## src/rtl/sfx_pkg.sv

```systemverilog
// Shared codes, FSM encoding and note tables for the sound-effect sequencer.
// Latency: n/a (constants and pure functions only).
// Backpressure: n/a.
package sfx_pkg;

  localparam logic [1:0] SFX_NONE  = 2'd0;
  localparam logic [1:0] SFX_JUMP  = 2'd1;
  localparam logic [1:0] SFX_SCORE = 2'd2;
  localparam logic [1:0] SFX_DIE   = 2'd3;

  localparam int ROM_DIV_W = 22;
  localparam int DUR_W     = 3;
  localparam int IDX_W     = 3;

  // Effect lengths in notes
  localparam int JUMP_LEN  = 2;
  localparam int SCORE_LEN = 4;
  localparam int DIE_LEN   = 5;

  typedef enum logic [1:0] {
    ST_IDLE = 2'd0,
    ST_LOAD = 2'd1,
    ST_PLAY = 2'd2,
    ST_DONE = 2'd3
  } sfx_state_t;

  typedef struct packed {
    logic [ROM_DIV_W-1:0] div;
    logic [DUR_W-1:0]     dur;
  } note_entry_t;

  // Note tables: div is the half-period divider (0 = rest), dur in beat ticks
  function automatic note_entry_t rom_entry(input logic [1:0] id, input logic [IDX_W-1:0] idx);
    note_entry_t e;
    e = '{div: '0, dur: 3'd1};
    case ({id, idx})
      {SFX_JUMP,  3'd0}: e = '{div: 22'd47755,  dur: 3'd2};
      {SFX_JUMP,  3'd1}: e = '{div: 22'd37907,  dur: 3'd2};
      {SFX_SCORE, 3'd0}: e = '{div: 22'd37907,  dur: 3'd1};
      {SFX_SCORE, 3'd1}: e = '{div: 22'd31887,  dur: 3'd1};
      {SFX_SCORE, 3'd2}: e = '{div: 22'd23889,  dur: 3'd2};
      {SFX_SCORE, 3'd3}: e = '{div: 22'd0,      dur: 3'd1};
      {SFX_DIE,   3'd0}: e = '{div: 22'd127551, dur: 3'd2};
      {SFX_DIE,   3'd1}: e = '{div: 22'd151515, dur: 3'd2};
      {SFX_DIE,   3'd2}: e = '{div: 22'd190839, dur: 3'd2};
      {SFX_DIE,   3'd3}: e = '{div: 22'd0,      dur: 3'd1};
      {SFX_DIE,   3'd4}: e = '{div: 22'd381679, dur: 3'd4};
      default:           e = '{div: '0, dur: 3'd1};
    endcase
    return e;
  endfunction

  // Index of the final note of each effect
  function automatic logic [IDX_W-1:0] sfx_last_idx(input logic [1:0] id);
    case (id)
      SFX_JUMP:  return IDX_W'(JUMP_LEN - 1);
      SFX_SCORE: return IDX_W'(SCORE_LEN - 1);
      SFX_DIE:   return IDX_W'(DIE_LEN - 1);
      default:   return '0;
    endcase
  endfunction

endpackage

```

## src/rtl/sfx_rom.sv

```systemverilog
// Combinational note lookup: (effect, note index) -> divider, duration, last-note flag.
// Latency: 0 cycles (pure combinational).
// Backpressure: none; the sequencer holds all timing state.
module sfx_rom
  import sfx_pkg::*;
(
  input  logic [1:0]           sfx_id,
  input  logic [IDX_W-1:0]     idx,
  output logic [ROM_DIV_W-1:0] div,
  output logic [DUR_W-1:0]     dur,
  output logic                 last
);

  note_entry_t ent;

  // Table lookup plus end-of-effect detection
  always_comb begin
    ent  = rom_entry(sfx_id, idx);
    div  = ent.div;
    dur  = ent.dur;
    last = (idx == sfx_last_idx(sfx_id));
  end

endmodule

```

## src/rtl/sfx_sequencer.sv

```systemverilog
// Turns game event pulses into timed note sequences for the note generator (optional SFX_QUEUE_EN adds a one-deep pending effect).
// Latency: event sampled at edge n, LOAD in cycle n+1, first note on note_div/note_valid from cycle n+2.
// Backpressure: none; events are pulses that preempt (priority >= current) or are dropped (or held pending).
module sfx_sequencer
  import sfx_pkg::*;
#(
  parameter int CLK_HZ  = 100_000_000,
  parameter int TICK_HZ = 24,
  parameter int DIV_W   = 22
) (
  input  logic             clk,
  input  logic             rst,
  input  logic             evt_jump,
  input  logic             evt_score,
  input  logic             evt_die,
  input  logic             mute,
  output logic [DIV_W-1:0] note_div,
  output logic             note_valid,
  output logic             busy,
  output logic [1:0]       sfx_id,
  output logic             sfx_done
);

  localparam int TICK_CYC = CLK_HZ / TICK_HZ;
  localparam int TICK_W   = (TICK_CYC > 1) ? $clog2(TICK_CYC) : 1;
  localparam logic [TICK_W-1:0] TICK_LAST = TICK_W'(TICK_CYC - 1);

  sfx_state_t           state;
  logic [IDX_W-1:0]     idx;
  logic [TICK_W-1:0]    tick_cnt;
  logic [DUR_W-1:0]     dur_cnt;
  logic [1:0]           evt_code;
  logic                 accept;
  logic [ROM_DIV_W-1:0] rom_div;
  logic [DUR_W-1:0]     rom_dur;
  logic                 rom_last;
`ifdef SFX_QUEUE_EN
  logic [1:0]           pend_id;
`endif

  // Priority encode the event pulses; sfx_id is 0 only in IDLE, so the >= test also covers idle acceptance
  always_comb begin
    evt_code = SFX_NONE;
    if (evt_die)        evt_code = SFX_DIE;
    else if (evt_score) evt_code = SFX_SCORE;
    else if (evt_jump)  evt_code = SFX_JUMP;
    accept = (evt_code != SFX_NONE) && (evt_code >= sfx_id);
  end

  sfx_rom u_rom (
    .sfx_id (sfx_id),
    .idx    (idx),
    .div    (rom_div),
    .dur    (rom_dur),
    .last   (rom_last)
  );

  // Sequencer FSM with registered outputs; note_valid is left untouched when entering LOAD so it holds
  always_ff @(posedge clk or posedge rst) begin
    if (rst) begin
      state      <= ST_IDLE;
      idx        <= '0;
      tick_cnt   <= '0;
      dur_cnt    <= '0;
      note_div   <= '0;
      note_valid <= 1'b0;
      busy       <= 1'b0;
      sfx_id     <= SFX_NONE;
      sfx_done   <= 1'b0;
`ifdef SFX_QUEUE_EN
      pend_id    <= SFX_NONE;
`endif
    end else begin
      sfx_done <= 1'b0;
      if (accept) begin
        state    <= ST_LOAD;
        sfx_id   <= evt_code;
        idx      <= '0;
        tick_cnt <= '0;
        dur_cnt  <= '0;
        busy     <= 1'b1;
`ifdef SFX_QUEUE_EN
        if (pend_id <= evt_code) pend_id <= SFX_NONE;
`endif
      end else begin
`ifdef SFX_QUEUE_EN
        // A dropped lower-priority event waits here; only a higher one replaces it
        if ((evt_code != SFX_NONE) && (evt_code > pend_id)) pend_id <= evt_code;
`endif
        case (state)
          ST_IDLE: begin
            busy <= 1'b0;
          end
          ST_LOAD: begin
            note_div   <= DIV_W'(rom_div);
            dur_cnt    <= rom_dur;
            tick_cnt   <= '0;
            note_valid <= (rom_div != '0) && !mute;
            state      <= ST_PLAY;
          end
          ST_PLAY: begin
            note_valid <= (note_div != '0) && !mute;
            if (tick_cnt == TICK_LAST) begin
              tick_cnt <= '0;
              dur_cnt  <= dur_cnt - DUR_W'(1);
              if (dur_cnt == DUR_W'(1)) begin
                if (rom_last) begin
                  state      <= ST_DONE;
                  note_valid <= 1'b0;
                  sfx_done   <= 1'b1;
                end else begin
                  idx        <= idx + IDX_W'(1);
                  state      <= ST_LOAD;
                  note_valid <= note_valid;
                end
              end
            end else begin
              tick_cnt <= tick_cnt + TICK_W'(1);
            end
          end
          ST_DONE: begin
`ifdef SFX_QUEUE_EN
            if (pend_id != SFX_NONE) begin
              state   <= ST_LOAD;
              sfx_id  <= pend_id;
              idx     <= '0;
              pend_id <= SFX_NONE;
            end else begin
              state  <= ST_IDLE;
              sfx_id <= SFX_NONE;
              busy   <= 1'b0;
            end
`else
            state  <= ST_IDLE;
            sfx_id <= SFX_NONE;
            busy   <= 1'b0;
`endif
          end
          default: state <= ST_IDLE;
        endcase
      end
    end
  end

endmodule
```

## config.mk

```make
export PLATFORM = ihp-sg13g2
export DESIGN_NAME = sfx_sequencer
export DESIGN_NICKNAME = d
export VERILOG_FILES = /design/src/rtl/sfx_pkg.sv /design/src/rtl/sfx_rom.sv /design/src/rtl/sfx_sequencer.sv
export SDC_FILE = /design/constraint.sdc
export NUM_CORES = 1
export LEC_CHECK = 0
export BUFFER_PORTS_ARGS = -buffer_cell sg13g2_buf_2
export CAP_MARGIN = 20
export CORE_ASPECT_RATIO = 1.1
export CORE_MARGIN = 25
export CORE_UTILIZATION = 58
export CTS_BUF_LIST = sg13g2_buf_4 sg13g2_buf_8
export DETAILED_ROUTE_END_ITERATION = 10
export GPL_TIMING_DRIVEN = 0
export PLACE_DENSITY = 0.81
export SYNTH_ARGS = -nofsm -noshare
export SYNTH_HDL_FRONTEND = slang
export SYNTH_SLANG_ARGS = --single-unit
```

## constraint.sdc

```tcl
create_clock -name clk -period 3.9 [get_ports clk]
set_input_delay 0 -clock clk [delete_from_list [all_inputs] [get_ports clk]]
set_output_delay 0 -clock clk [all_outputs]
set_load 0.02 [all_outputs]
```

; Word level (Yosys, flattened, before mapping)
; Memories as Yosys holds them, arrays and structs flattened.
; Index checks and enable logic that the tools add are counted.
[totals]
reg_bits = 57
romBits = 704
out_inout_bits = 27
n_memories = 1
[op_classes]
n_addsub = 3
order_cmp = 1
eq_ne = 13
muxes = 33
bitwise = 1
n_reduce_logical = 22
[memory_table]
columns = name, words, word_bits, read_ports, rd_ports_with_merged_regs, write_ports, line_no
row1 = (no name shown), 32, 22, 1, 0, 0, sfx_pkg.sv:36  ; case ({id, idx})
[ops]
columns = op, n
row1 = 22-bit 2-to-1 mux, 2
row2 = 22-bit case mux with 2 select lines, 1
row3 = 22-bit nonzero test, 2
row4 = 22-bit by 1-bit adder with 22-bit output (second input constant), 1
row5 = 22-bit equality test (second input constant), 1
row6 = 3-bit 2-to-1 mux, 7
row7 = 2-bit 2-to-1 mux, 8
row8 = 2-bit nonzero test, 7
row9 = 1-bit 2-to-1 mux, 11
row10 = 3-bit case mux with 3 select lines, 1
row11 = 2-bit equality test (second input constant), 4
row12 = 3-bit inequality test (second input constant), 2
row13 = 2-bit case mux with 3 select lines, 1
row14 = 3-bit case mux with 2 select lines, 1
row15 = 3-bit AND reduction, 2
row16 = 2-bit by 1-bit equality test with 1-bit output (second input constant), 2
row17 = 4-bit inequality test (second input constant), 1
row18 = 2-bit AND reduction, 2
row19 = 4-bit AND reduction, 1
row20 = 4-bit nonzero test, 1
row21 = 3-bit by 1-bit adder with 3-bit output (second input constant), 1
row22 = 3-bit by 1-bit equality test with 1-bit output (second input constant), 1
row23 = 3-bit equality test, 1
row24 = 1-bit logical AND, 3
row25 = other kinds (9), 9

; Longest topological paths before layout
; Gate-level depths: netlist (run 1).
[logic_depth]
depth_word = 8
mapped_depth = 8
depth_no_buf = 6

; Hierarchy
; Synthesis (run 1) repeated with hierarchy kept, for this count alone.
[hier_totals]
cells_unflattened = 390
area_unflattened_um2 = 6112.4
[modules_own_cells]
columns = mod, n_inst, cells_per_inst, area_per_inst_um2, seq_area_each_um2
row1 = sfx_sequencer, 1, 307, 5348.7, 2792.4
row2 = sfx_rom, 1, 83, 763.7, 0.0

; Worst setup path before layout (run 1)
; No wires, ideal clock.
[synth_timing]
path_kind = register to register
from = register tick_cnt[17]
to = register note_valid
setup_time_ns = 0.118
arrival_ns = 1.172
required_ns = 3.782
slack_ns = 2.610
path_stages_with_launch = 7
path_buffers = 0
cell_sequence = dfrbpq_1 and3_1 nand4_1 nor4_2 a21o_1 a21oi_2 mux2_1
[synth_between]
elab_chain_cells = 3
elab_cells_between_ends = 5
classes_between = eq/ne: 2 / mux: 2 / reduce/logical: 1
[synth_rtl]
columns = item, line_no
row1 = from (decl), sfx_sequencer.sv:30  ; logic [TICK_W-1:0] tick_cnt;
row2 = from (signal assigned), sfx_sequencer.sv:118  ; tick_cnt <= tick_cnt + TICK_W'(1);
row3 = 22-bit equality test (*), sfx_sequencer.sv:103  ; if (tick_cnt == TICK_LAST) begin
row4 = 4-bit inequality test (no line) or 1-bit 2-to-1 mux (tied branches), --
row5 = 3-bit AND reduction (no line) or 1-bit case mux with 2 select lines (tied branches), --
row6 = to (signal assigned), sfx_sequencer.sv:98  ; note_valid <= (rom_div != '0) && !mute;
row7 = to (signal assigned), sfx_sequencer.sv:102  ; note_valid <= (note_div != '0) && !mute;
row8 = to (signal assigned), sfx_sequencer.sv:114  ; note_valid <= note_valid;
row9 = to (decl), sfx_sequencer.sv:18  ; output logic note_valid,
; Every way passes the cells marked *; elsewhere a longest branch is shown, timed or not.
; A chain may end at the register's enable or synchronous reset.

; Final worst setup path (run 1)
[layout_timing]
from = register sfx_id[1]
to = register tick_cnt[9]
[layout_between]
elab_chain_cells = 3
elab_cells_between_ends = 4
classes_between = order compare: 1 / mux: 1 / reduce/logical: 2
[layout_rtl]
columns = item, line_no
row1 = from (decl), sfx_sequencer.sv:20  ; output logic [1:0] sfx_id,
row2 = from (signal assigned), sfx_sequencer.sv:77  ; sfx_id <= evt_code;
row3 = 2-bit >= comparator (*), sfx_sequencer.sv:47  ; accept = (evt_code != SFX_NONE) && (evt_code >= sfx_id);
row4 = 1-bit logical AND (*), sfx_sequencer.sv:47
row5 = 3-bit nonzero test (no line) or 22-bit 2-to-1 mux (tied branches), --
; Marks and branches as above.

==> results of run 1 <==
## Yosys cell counts, drive strengths merged, types with 2 or more instances
library cell,count
inv,12
nand4,11
buf,20
nor2,34
a21oi,22
nand3,15
o21ai,40
nor3,16
xnor2,7
xor2,7
a21o,11
and2,4
nand2,32
or2,3
dfrbpq,54
nand2b,7
and4,2
mux2,12
a22oi,4
nor2b,14
nor4,19
and3,3
## cell families after synthesis
family / after synthesis / share of synthesized area
muxes: 12 / 0.0392
xor gates and xnor gates: 14 / 0.0366
buffers and inverters: 32 / 0.0396
other: 1 / 0.00131
and+or+nand+nor: 163 / 0.268
DFF: 54 / 0.477
AOI/OAI and AO/OA: 78 / 0.138
## state kept, by name, summed over array words and instances, names as in the netlist
| register | count |
|---|---|
| tick_cnt | 22 |
| busy | 1 |
| sfx_done | 1 |
| idx | 3 |
| note_div | 19 |
| sfx_id | 2 |
| state | 2 |
| note_valid | 1 |
| dur_cnt | 3 |
## layer usage
layer / up-vias / GRT usage / part of all wire
Metal2: 1315 / 0.209 / 0.51
Metal3: 196 / 0.0956 / 0.38
Metal4: 4 / 0.00515 / 0.11
Metal5: - / 0 / 0.0018
Metal1: 1428 / - / -
## stage by stage
stage / util / setup WS, ns / power (mW)
floorplan: - / 2.61 / 0.979
global placement: 0.640 / 2.26 / 1.05
detailed placement: 0.661 / 2.22 / 1.07
CTS: 0.678 / 2.19 / 1.27
global route: 0.678 / 1.98 / 1.31
finish: 0.678 / 2.21 / 1.26
## cell type report
cell class / count / area share
sequential: 54 / 0.429
multi-input combinational: 267 / 0.434
clock buffer: 9 / 0.0212
timing repair buffer: 56 / 0.0758
buffer: 20 / 0.0247
clock inverter: 2 / 0.00176
inverter: 12 / 0.0109
tie: 3 / 0.00353
## worst max-delay path, stage by stage (launching register included)
cell and delay, ns:
dfrbpq_1 0.21, buf_2 0.11, buf_1 0.17, a21oi_1 0.12, nor4_1 0.30, buf_1 0.18
buf_1 0.20, nor3_1 0.12, xnor2_1 0.11, nor2_1 0.06
## worst max path at each step
stage	start	endpoint	slack [ns]	depth (start not counted)
finish	sfx_id[1]	tick_cnt[9]	2.21	9
global route	sfx_id[1]	tick_cnt[9]	1.98	9
CTS	sfx_id[1]	tick_cnt[9]	2.19	9
detailed placement	sfx_id[1]	tick_cnt[9]	2.22	9
global placement	tick_cnt[4]	idx[2]	2.26	6
floorplan	tick_cnt[17]	note_valid	2.61	6
## power groups by stage
| stage | Sequential, mW | Combinational [mW] | Clock, mW |
|---|---|---|---|
| 3_3_place_gp | 0.851 | 0.202 | 0 |
| 4_1_cts | 0.841 | 0.217 | 0.211 |
| 6_report | 0.841 | 0.215 | 0.206 |
| 2_1_floorplan | 0.876 | 0.103 | 0 |
| 3_5_place_dp | 0.852 | 0.215 | 0 |
| 5_1_grt | 0.847 | 0.236 | 0.229 |
## timing repair
action | 4_1_cts | 5_1_grt
gates resized for setup | 0 | 0
setup buffers | 0 | 0
hold endpoints to repair | 1 | 0
hold buffers | 1 | 0
setup endpoints to repair | 0 | 0
==> results.md, run 1 <==
* Worst hold slack after final layout at 0.0152 ns
* Sequential cell area at 0.00265 mm2
* Pwr/cell area at 204 mW/mm2
* Reg-to-reg setup timing slack at 2.21 ns
* I/O pin count at 33
* Most used flip-flop cell after synthesis: dfrbpq_1
* Total length of routed wires at 11.5 mm
* Area overhead of the layout relative to synthesis at 11.2%
* Clock network power share at 0.163
* Synth Cell Area at 0.00555 mm2
* Number of remaining DRC errors at 0
* Type of destination of the critical path: flop
* Iteration count of the initial detailed-routing pass at 5
* Setup repair after global routing missed its margin: no
* Top post-synthesis cells by area: dfrbpq_1 (48%), o21ai_1 (6.5%), nor2_1 (4.2%), nand2_1 (4.1%), mux2_1 (3.9%)
* Req. time, crit path at 4.01 ns
* Run status: complete, no violations
* Worst skew pair latency at 0.24 ns
* Cell area after layout at 0.00617 mm2
* Via count of the first global-routing pass at about 2700
* Logic gate share of total power at 0.171
* Number of sinks driven by the clock tree at 54
* Sequential area share after synthesis at 0.477
* Min-Delay Startpoint: evt_jump
* Fraction of the cycle the final worst path needs at 0.434
* Relative max-transition margin at 0.832
* Number of buffers on the longest clock path at 2
* Number of register bits inferred by synthesis at 54
* Number of slew-limit violations in the final report at 0
* Number of buffers inserted by port buffering at 29
* Placed cell count at just over 400
* Total vias in the final route at 2943
* Cell internal pwr at 984 uW
* Floorplan row count at 26
* Wire length of the first global-routing pass at 18.4 mm
* Die Footprint at 0.0219 mm2
* Starting density of the core at 0.609
* Filler instances at ~460
* Top-area cell type share of the netlist area at 0.477
* DR WL Metal3 at 4.30 mm
* Switching portion of total power at 0.220
* Metal2 routed wirelength after detailed routing at 5.90 mm
* Post-place instance area at 0.00601 mm2
* Setup TNS after final layout at 0 ns
* Unique cell type count in the Yosys netlist at 35
* Share of cells above drive strength 1 at 0.121
* Number of standard cells in the final layout excluding fillers at 423
* Max Clk Rate at 591 MHz
* Shortest period the worst path allows at 1.69 ns
* Final hold violations at 0
* Pin count of the biggest net entering global routing at 9
* Most frequent standard cell in the layout excluding fill and tap cells: dfrbpq_1
* CTS clock-pin slew for the worst setup and hold paths at 0.05 ns
* Weighted congestion at the end of routability-driven global placement at 0.470
* Static leakage at roughly 210 nW
* Vertical extent of the die at 153 um
* DRC violation total after the first TritonRoute iteration at approximately 330
* Die X at ~140 um
* CP startpoint kind: flop
* Worst R2R Path Depth at 9
* Metal4 wirelength from detailed routing at 1.24 mm
* Number of nets in the layout at approximately 430
* RR Startpoint: sfx_id[1]
* Combined global-route utilization of all metal layers at 0.0744
* Terminus of the critical flop-to-flop path: tick_cnt[9]
* Root buffer selected by CTS: buf_4
* Number of synthesis warnings at 1
* Post-synthesis instance total at 354
* Post-detail-place hpwl at around 9.0 mm
* Part of the power in registers at 0.666
* Maximum capacitance violations at 0
* Routed length per placed instance at 27.1 um
* Setup Viol. Count Final at 0
* Number of antenna violations at the first check in global routing at 0
* HP Class: input pin to flop
* CP max FO at 8
* Critical path start-end classification: flop to flop
* Worst clock skew on the final layout at 0.00782 ns
* Core region area at approximately 0.0091 mm2
* Min-Delay Endpoint: sfx_id[0]
* Tap Cells at 0
* Transition time at the pin with the least slew margin at 0.422 ns
* Hold path cells at 3
* Area used by multi-input combinational logic at ~0.0027 mm2
* Net Sw Power at ~280 uW
* Worst supply voltage drop on vdd at 1.74 mV
* Aggregate global routing overflow at 0
* Average cell area after synthesis at 15.7 um2
* H-tree lvl count at 3
* Number of buffers created by CTS at 9
* Number of antenna-violating nets in the routed design at 0
* Synth area leader: dfrbpq_1
* Number of max-fanout violations in the final report at 0
* Vias per Instance at about 7.0
* Final antenna diode count at 0
* Data arrival time of the critical path at 1.80 ns
* Commonest cells after routing, fill and taps aside: dfrbpq_1 (54), buf_1 (42), o21ai_1 (40), buf_2 (33), nor2_1 (32)
* TritonCTS clock tree: done
Note: power is estimated with default switching activity, not from simulation.
==> inputs of run 2 (changes only) <==
clock period = 1.7 ns   (was 3.9 ns; I/O delays follow)
==> results.md, run 2 (synthesis results as in run 1) <==
* Wire length of the first global-routing pass at 18.4 mm (about the same)
* Most frequent standard cell in the layout excluding fill and tap cells: dfrbpq_1 (unchanged)
* Number of max-fanout violations in the final report at 0 (unchanged)
* Type of destination of the critical path: flop (unchanged)
* Setup Viol. Count Final at 0 (unchanged)
* Worst R2R Path Depth at 8 (was 9)
* TritonCTS clock tree: done (unchanged)
* Starting density of the core at 0.609 (unchanged)
* Registers with the most flip-flops: tick_cnt: 22 flops, note_div: 19 flops (unchanged)
* Part of the power in registers at 0.663 (was 0.666)
* Share of cells above drive strength 1 at 0.137 (was 0.121)
* Post-detail-place hpwl at 9.02 mm (unchanged)
* Number of sinks driven by the clock tree at 54 (unchanged)
* Final antenna diode count at 0 (unchanged)
* Number of antenna violations at the first check in global routing at 0 (unchanged)
* Hold path cells at 3 (unchanged)
* Min-Delay Startpoint: evt_jump (unchanged)
* Cell internal pwr at 2.26 mW (was 984 uW)
* Number of buffers created by CTS at 9 (unchanged)
* Worst clock skew on the final layout at 0.00722 ns (was 0.00782 ns)
* Number of buffers inserted by port buffering at 29 (unchanged)
* Logic gate share of total power at 0.174 (was 0.171)
* Via count of the first global-routing pass at 2751 (was 2747)
* Vias per Instance at 6.97 (was 6.96)
* Max Clk Rate at 632 MHz (was 591 MHz)
* Maximum capacitance violations at 0 (unchanged)
* Flip-flop count of the largest register after layout at 22 (unchanged)
* Worst hold slack after final layout at 0.0115 ns (was 0.0152 ns)
* Number of nets in the layout at 437 (was 429)
* Transition time at the pin with the least slew margin at 0.371 ns (was 0.422 ns)
* Die Footprint at 0.0219 mm2 (unchanged)
* Fraction of the cycle the final worst path needs at 0.931 (was 0.434)
* H-tree lvl count at 3 (unchanged)
* CTS clock-pin slew for the worst setup and hold paths at 0.05 ns (about the same)
* Aggregate global routing overflow at 0 (unchanged)
* Vertical extent of the die at 153 um (unchanged)
* Tap Cells at 0 (unchanged)
* HP Class: input pin to flop (unchanged)
* Shortest period the worst path allows at 1.58 ns (was 1.69 ns)
* Setup repair after global routing missed its margin: no (unchanged)
* Area overhead of the layout relative to synthesis at 12.8% (was 11.2%)
* Commonest cells after routing, fill and taps aside: dfrbpq_1 (54), buf_1 (45), o21ai_1 (40), buf_2 (38), nor2_1 (32) (was dfrbpq_1 (54), buf_1 (42), o21ai_1 (40), buf_2 (33), nor2_1 (32))
* Total length of routed wires at 11.8 mm (was 11.5 mm)
* Combined global-route utilization of all metal layers at 0.0744 (unchanged)
* Register with the most flip-flops: tick_cnt (unchanged)
* Data arrival time of the critical path at 1.71 ns (was 1.80 ns)
* Root buffer selected by CTS: buf_4 (unchanged)
* Worst supply voltage drop on vdd at 3.37 mV (was 1.74 mV)
* Core region area at 0.00910 mm2 (unchanged)
* RR Startpoint: state[1] (was sfx_id[1])
* Req. time, crit path at 1.83 ns (was 4.01 ns)
* Floorplan row count at 26 (unchanged)
* Total vias in the final route at 3002 (was 2943)
* CP startpoint kind: flop (unchanged)
* Setup TNS after final layout at 0 ns (unchanged)
* Number of remaining DRC errors at 0 (unchanged)
* Number of slew-limit violations in the final report at 0 (unchanged)
* Startpoint of the most critical setup path: state[1] (was sfx_id[1])
* Final hold violations at 0 (unchanged)
* Die X at 143 um (unchanged)
* Net Sw Power at 644 uW (was 278 uW)
* Cell area after layout at 0.00626 mm2 (was 0.00617 mm2)
* CP max FO at 8 (unchanged)
* Routed length per placed instance at 27.4 um (was 27.1 um)
* Clock network power share at 0.163 (about the same)
* Iteration count of the initial detailed-routing pass at 5 (unchanged)
* Run status: complete, no violations (unchanged)
* Relative max-transition margin at 0.852 (was 0.832)
* I/O pin count at 33 (unchanged)
* Post-place instance area at 0.00601 mm2 (unchanged)
* Number of buffers on the longest clock path at 2 (unchanged)
* Pwr/cell area at 465 mW/mm2 (was 204 mW/mm2)
* Weighted congestion at the end of routability-driven global placement at 0.470 (unchanged)
* Pin count of the biggest net entering global routing at 9 (unchanged)
* Worst skew pair latency at 0.24 ns (about the same)
* Number of antenna-violating nets in the routed design at 0 (unchanged)
* Static leakage at 209 nW (was 212 nW)
* DRC violation total after the first TritonRoute iteration at 374 (was 334)
* Critical path start-end classification: flop to flop (unchanged)
* Switching portion of total power at 0.221 (was 0.220)
run 2: cell types whose count changed in the layout (fill, tap and decap cells not counted):
| cell | before | now |
|---|---|---|
| buf_1 | 42 | 45 |
| nor4_1 | 18 | 17 |
| a21o_1 | 11 | 10 |
| nor4_2 | 1 | 2 |
| buf_2 | 33 | 38 |
| a21o_2 | 0 | 1 |
| nor3_1 | 14 | 13 |
| nor3_2 | 2 | 3 |
run 2: critical path, stage by stage (launching register included):
cell      delay, ns
dfrbpq_1       0.25
nor2b_1        0.18
buf_1          0.13
buf_1          0.18
nand3_1        0.17
buf_1          0.12
buf_1          0.16
nor4_1         0.17
a21o_1         0.10
run 2: power by group through the flow:
stage | combinational, mW | clock [mW] | sequential [mW]
final | 0.507 | 0.473 | 1.93
after global routing | 0.552 | 0.526 | 1.94
after CTS | 0.499 | 0.485 | 1.93
after detailed placement | 0.493 | 0 | 1.96
after global placement | 0.462 | 0 | 1.95
after floorplan | 0.237 | 0 | 2.01
run 2: cell type report:
type	instances	area, um2
plain buffers	20	152
clock buffers	9	131
clock inverters	2	10.9
fillers	446	2840
inverters	12	67.1
multi-input cells	267	2700
flip-flops and latches	54	2650
tie cells	3	21.8
repair buffers	64	535
run 2: path summary, 6_finish.rpt:
kind | to | slack (ns)
worst min register to register | note_div[12] | 0.30
worst max register to register | tick_cnt[15] | 0.12
max in group asynchronous | note_div[18] | 0.99
worst min-delay path | sfx_id[0] | 0.01
min in group asynchronous | note_div[4] | 0.13
worst max-delay path | tick_cnt[15] | 0.12
run 2: metal layers:
metal / routed length (um) / track usage / vias to the layer above
Metal5: 34 / 0 / -
Metal4: 1090 / 0.00515 / 10
Metal3: 4380 / 0.0956 / 177
Metal2: 6300 / 0.209 / 1372
Metal1: - / - / 1443
run 2: what timing repair did:
item,CTS,global route
setup endpoints to repair,1,30
gates resized for setup,1,5
pin swaps,0,4
hold endpoints to repair,1,0
setup buffers,0,8
hold buffers,1,0
run 2: per-stage QoR:
step                power, mW   util  std cells  worst slack [ns]
floorplan                2.25      -        356             0.410
global placement         2.42  0.640        385            0.0630
detailed placement       2.45  0.661        411            0.0173
CTS                      2.91  0.679        423            0.0465
global route             3.02  0.688        431            0.0170
finish                   2.91  0.688        431             0.118
==> inputs of run 3 (changes only) <==
CORE_MARGIN = unset   (was 25)
CORE_UTILIZATION = 25   (was 58)
PLACE_DENSITY = unset   (was 0.81)
==> results.md, run 3 (synthesis results as in run 1) <==
* Run status: complete, no violations (unchanged)
* Root buffer selected by CTS: buf_8 (was buf_4)
* Cell with the largest stage delay on the worst path: nor4_2 (was dfrbpq_1)
* Relative max-transition margin at 0.847 (was 0.852)
* DRC violation total after the first TritonRoute iteration at 262 (was 374)
* Number of buffers on the longest clock path at 2 (unchanged)
* CP cell instances: nor4_1 > nand4_1 > nor4_2 > a21o_1 > a21oi_2 > mux2_1 (was nor2b_1 > buf_1 > buf_1 > nand3_1 > buf_1 > buf_1 > nor4_1 > a21o_1)
* Number of standard cells in the final layout excluding fillers at 424 (was 431)
* Shortest period the worst path allows at 1.59 ns (was 1.58 ns)
* I/O pin count at 33 (unchanged)
* Placed cell count at 410 (was 411)
* Worst skew pair latency at 0.18 ns (was 0.24 ns)
* Tap Cells at 0 (unchanged)
* Pin count of the biggest net entering global routing at 9 (unchanged)
* Maximum capacitance violations at 0 (unchanged)
* Number of antenna violations at the first check in global routing at 0 (unchanged)
* H-tree lvl count at 3 (unchanged)
* Share of cells above drive strength 1 at 0.142 (was 0.137)
* Register with the most flip-flops: tick_cnt (unchanged)
* Starting density of the core at 0.259 (was 0.609)
* Data arrival time of the critical path at 1.65 ns (was 1.71 ns)
* Number of antenna-violating nets in the routed design at 0 (unchanged)
* Post-detail-place hpwl at 8.97 mm (was 9.02 mm)
* Total length of routed wires at 11.5 mm (was 11.8 mm)
* Number of buffers inserted for hold repair after clock tree synthesis at 0 (was 1)
* Vias per Instance at 6.73 (was 6.97)
* Power after layout at 3.15 mW (was 2.91 mW)
* Worst path bufs/invs at 0 (was 4)
* TritonCTS clock tree: done (unchanged)
* Setup Viol. Count Final at 0 (unchanged)
* Total vias in the final route at 2855 (was 3002)
* Number of max-fanout violations in the final report at 0 (unchanged)
* CP peak stage delay at 0.33 ns (was 0.25 ns)
* Weighted congestion at the end of routability-driven global placement at 0.437 (was 0.470)
* Registers with the most flip-flops: tick_cnt: 22 flops, note_div: 19 flops (unchanged)
* Critical path start-end classification: flop to flop (unchanged)
* Die X at 177 um (was 143 um)
* Vertical extent of the die at 191 um (was 153 um)
* Number of nets in the layout at 430 (was 437)
* Setup repair after global routing missed its margin: no (unchanged)
* Number of buffers inserted by port buffering at 29 (unchanged)
* Pwr/cell area at 501 mW/mm2 (was 465 mW/mm2)
* Aggregate global routing overflow at 0 (unchanged)
* Setup TNS after final layout at 0 ns (unchanged)
* Filler instances at 1444 (was 446)
* Iteration count of the initial detailed-routing pass at 4 (was 5)
* Static leakage at 970 nW (was 209 nW)
* Floorplan row count at 40 (was 26)
* Area overhead of the layout relative to synthesis at 13.3% (was 12.8%)
* Post-place instance area at 0.00601 mm2 (about the same)
* Type of destination of the critical path: flop (unchanged)
* Number of remaining DRC errors at 0 (unchanged)
* Fraction of the cycle the final worst path needs at 0.937 (was 0.931)
* Flip-flop count of the largest register after layout at 22 (unchanged)
* CP delay by family, top: simple AND/OR/NAND/NOR gates (was buffers and inverters)
* Number of slew-limit violations in the final report at 0 (unchanged)
* Core region area at 0.0214 mm2 (was 0.00910 mm2)
* Die Footprint at 0.0339 mm2 (was 0.0219 mm2)
* Combined global-route utilization of all metal layers at 0.0471 (was 0.0744)
* Req. time, crit path at 1.76 ns (was 1.83 ns)
* Cell area after layout at 0.00629 mm2 (was 0.00626 mm2)
* Transition time at the pin with the least slew margin at 0.384 ns (was 0.371 ns)
* Routed length per placed instance at 27.1 um (was 27.4 um)
* Number of buffers created by CTS at 9 (unchanged)
* CP max FO at 7 (was 8)
* Via count of the first global-routing pass at 2828 (was 2751)
* CTS clock-pin slew for the worst setup and hold paths at 0.03 ns (was 0.05 ns)
* Final antenna diode count at 0 (unchanged)
* Most frequent standard cell in the layout excluding fill and tap cells: dfrbpq_1 (unchanged)
* CP startpoint kind: flop (unchanged)
* Wire length of the first global-routing pass at 18.2 mm (was 18.4 mm)
* Worst clock skew on the final layout at 0.00240 ns (was 0.00722 ns)
* Final hold violations at 0 (unchanged)
* HP Class: input pin to flop (unchanged)
* Number of sinks driven by the clock tree at 54 (unchanged)
* Commonest cells after routing, fill and taps aside: dfrbpq_1 (54), o21ai_1 (40), buf_1 (39), buf_2 (38), nor2_1 (32) (was dfrbpq_1 (54), buf_1 (45), o21ai_1 (40), buf_2 (38), nor2_1 (32))
* Worst supply voltage drop on vdd at 12.1 mV (was 3.37 mV)
* Max Clk Rate at 628 MHz (was 632 MHz)
## run 3: changes by cell type in the layout (fill, tap and decap cells not counted), sizes merged
cell	previous run	this run
buf	92	86
dlygate4sd3	1	0
## run 3: worst paths after layout
| kind | startpoint | endpoint | slack, ns | cells after the start |
|---|---|---|---|---|
| worst max register to register | tick_cnt[4] | note_valid | 0.11 | 6 |
| worst max-delay path | tick_cnt[4] | note_valid | 0.11 | 6 |
| worst min register to register | note_div[2] | note_div[2] | 0.30 | 2 |
| min in group asynchronous | rst | note_div[2] | 0.27 | 3 |
| max in group asynchronous | rst | note_div[0] | 0.85 | 5 |
| worst min-delay path | evt_score | sfx_id[1] | 0.07 | 3 |
## run 3: worst min-delay path, delay by kind of cell
kind            cells  cell delay [ns]
buf+inv             1             0.07
compound gates      1             0.07
simple gates        1             0.04
## run 3: what timing repair did
action	CTS	global route
setup endpoints to repair	4	29
pin swaps	0	1
resized for setup	1	8
setup buffers	0	3
## run 3: report_power, final
group | internal [mW] | switching [mW]
clock network | 0.393 | 0.308
registers | 1.87 | 0.0687
logic | 0.199 | 0.304
## run 3: area by class of cell
cell class	count	area, um2	area share
multi-input cells	267	2700	0.430
flip-flops and latches	54	2650	0.421
repair buffers	57	475	0.0756
clock buffers	9	212	0.0338
plain buffers	20	152	0.0242
inverters	12	67.1	0.0107
tie cells	3	21.8	0.00346
clock inverters	2	10.9	0.00173
## run 3: per-stage QoR
step	hold WS, ns	setup WS [ns]	util
after floorplan	0.140	0.410	-
after global placement	0.230	0.120	0.272
after detailed placement	0.251	-0.0470	0.281
after CTS	0.0594	0.00522	0.292
after global routing	0.0759	0.00373	0.294
final	0.0683	0.108	0.294
## run 3: per-layer routing
| metal | vias to the layer above | global-route usage | wire (um) |
|---|---|---|---|
| Metal5 | - | 0 | 11 |
| Metal4 | 3 | 0 | 712 |
| Metal3 | 103 | 0.0740 | 5020 |
| Metal2 | 1318 | 0.119 | 5760 |
| Metal1 | 1431 | - | - |
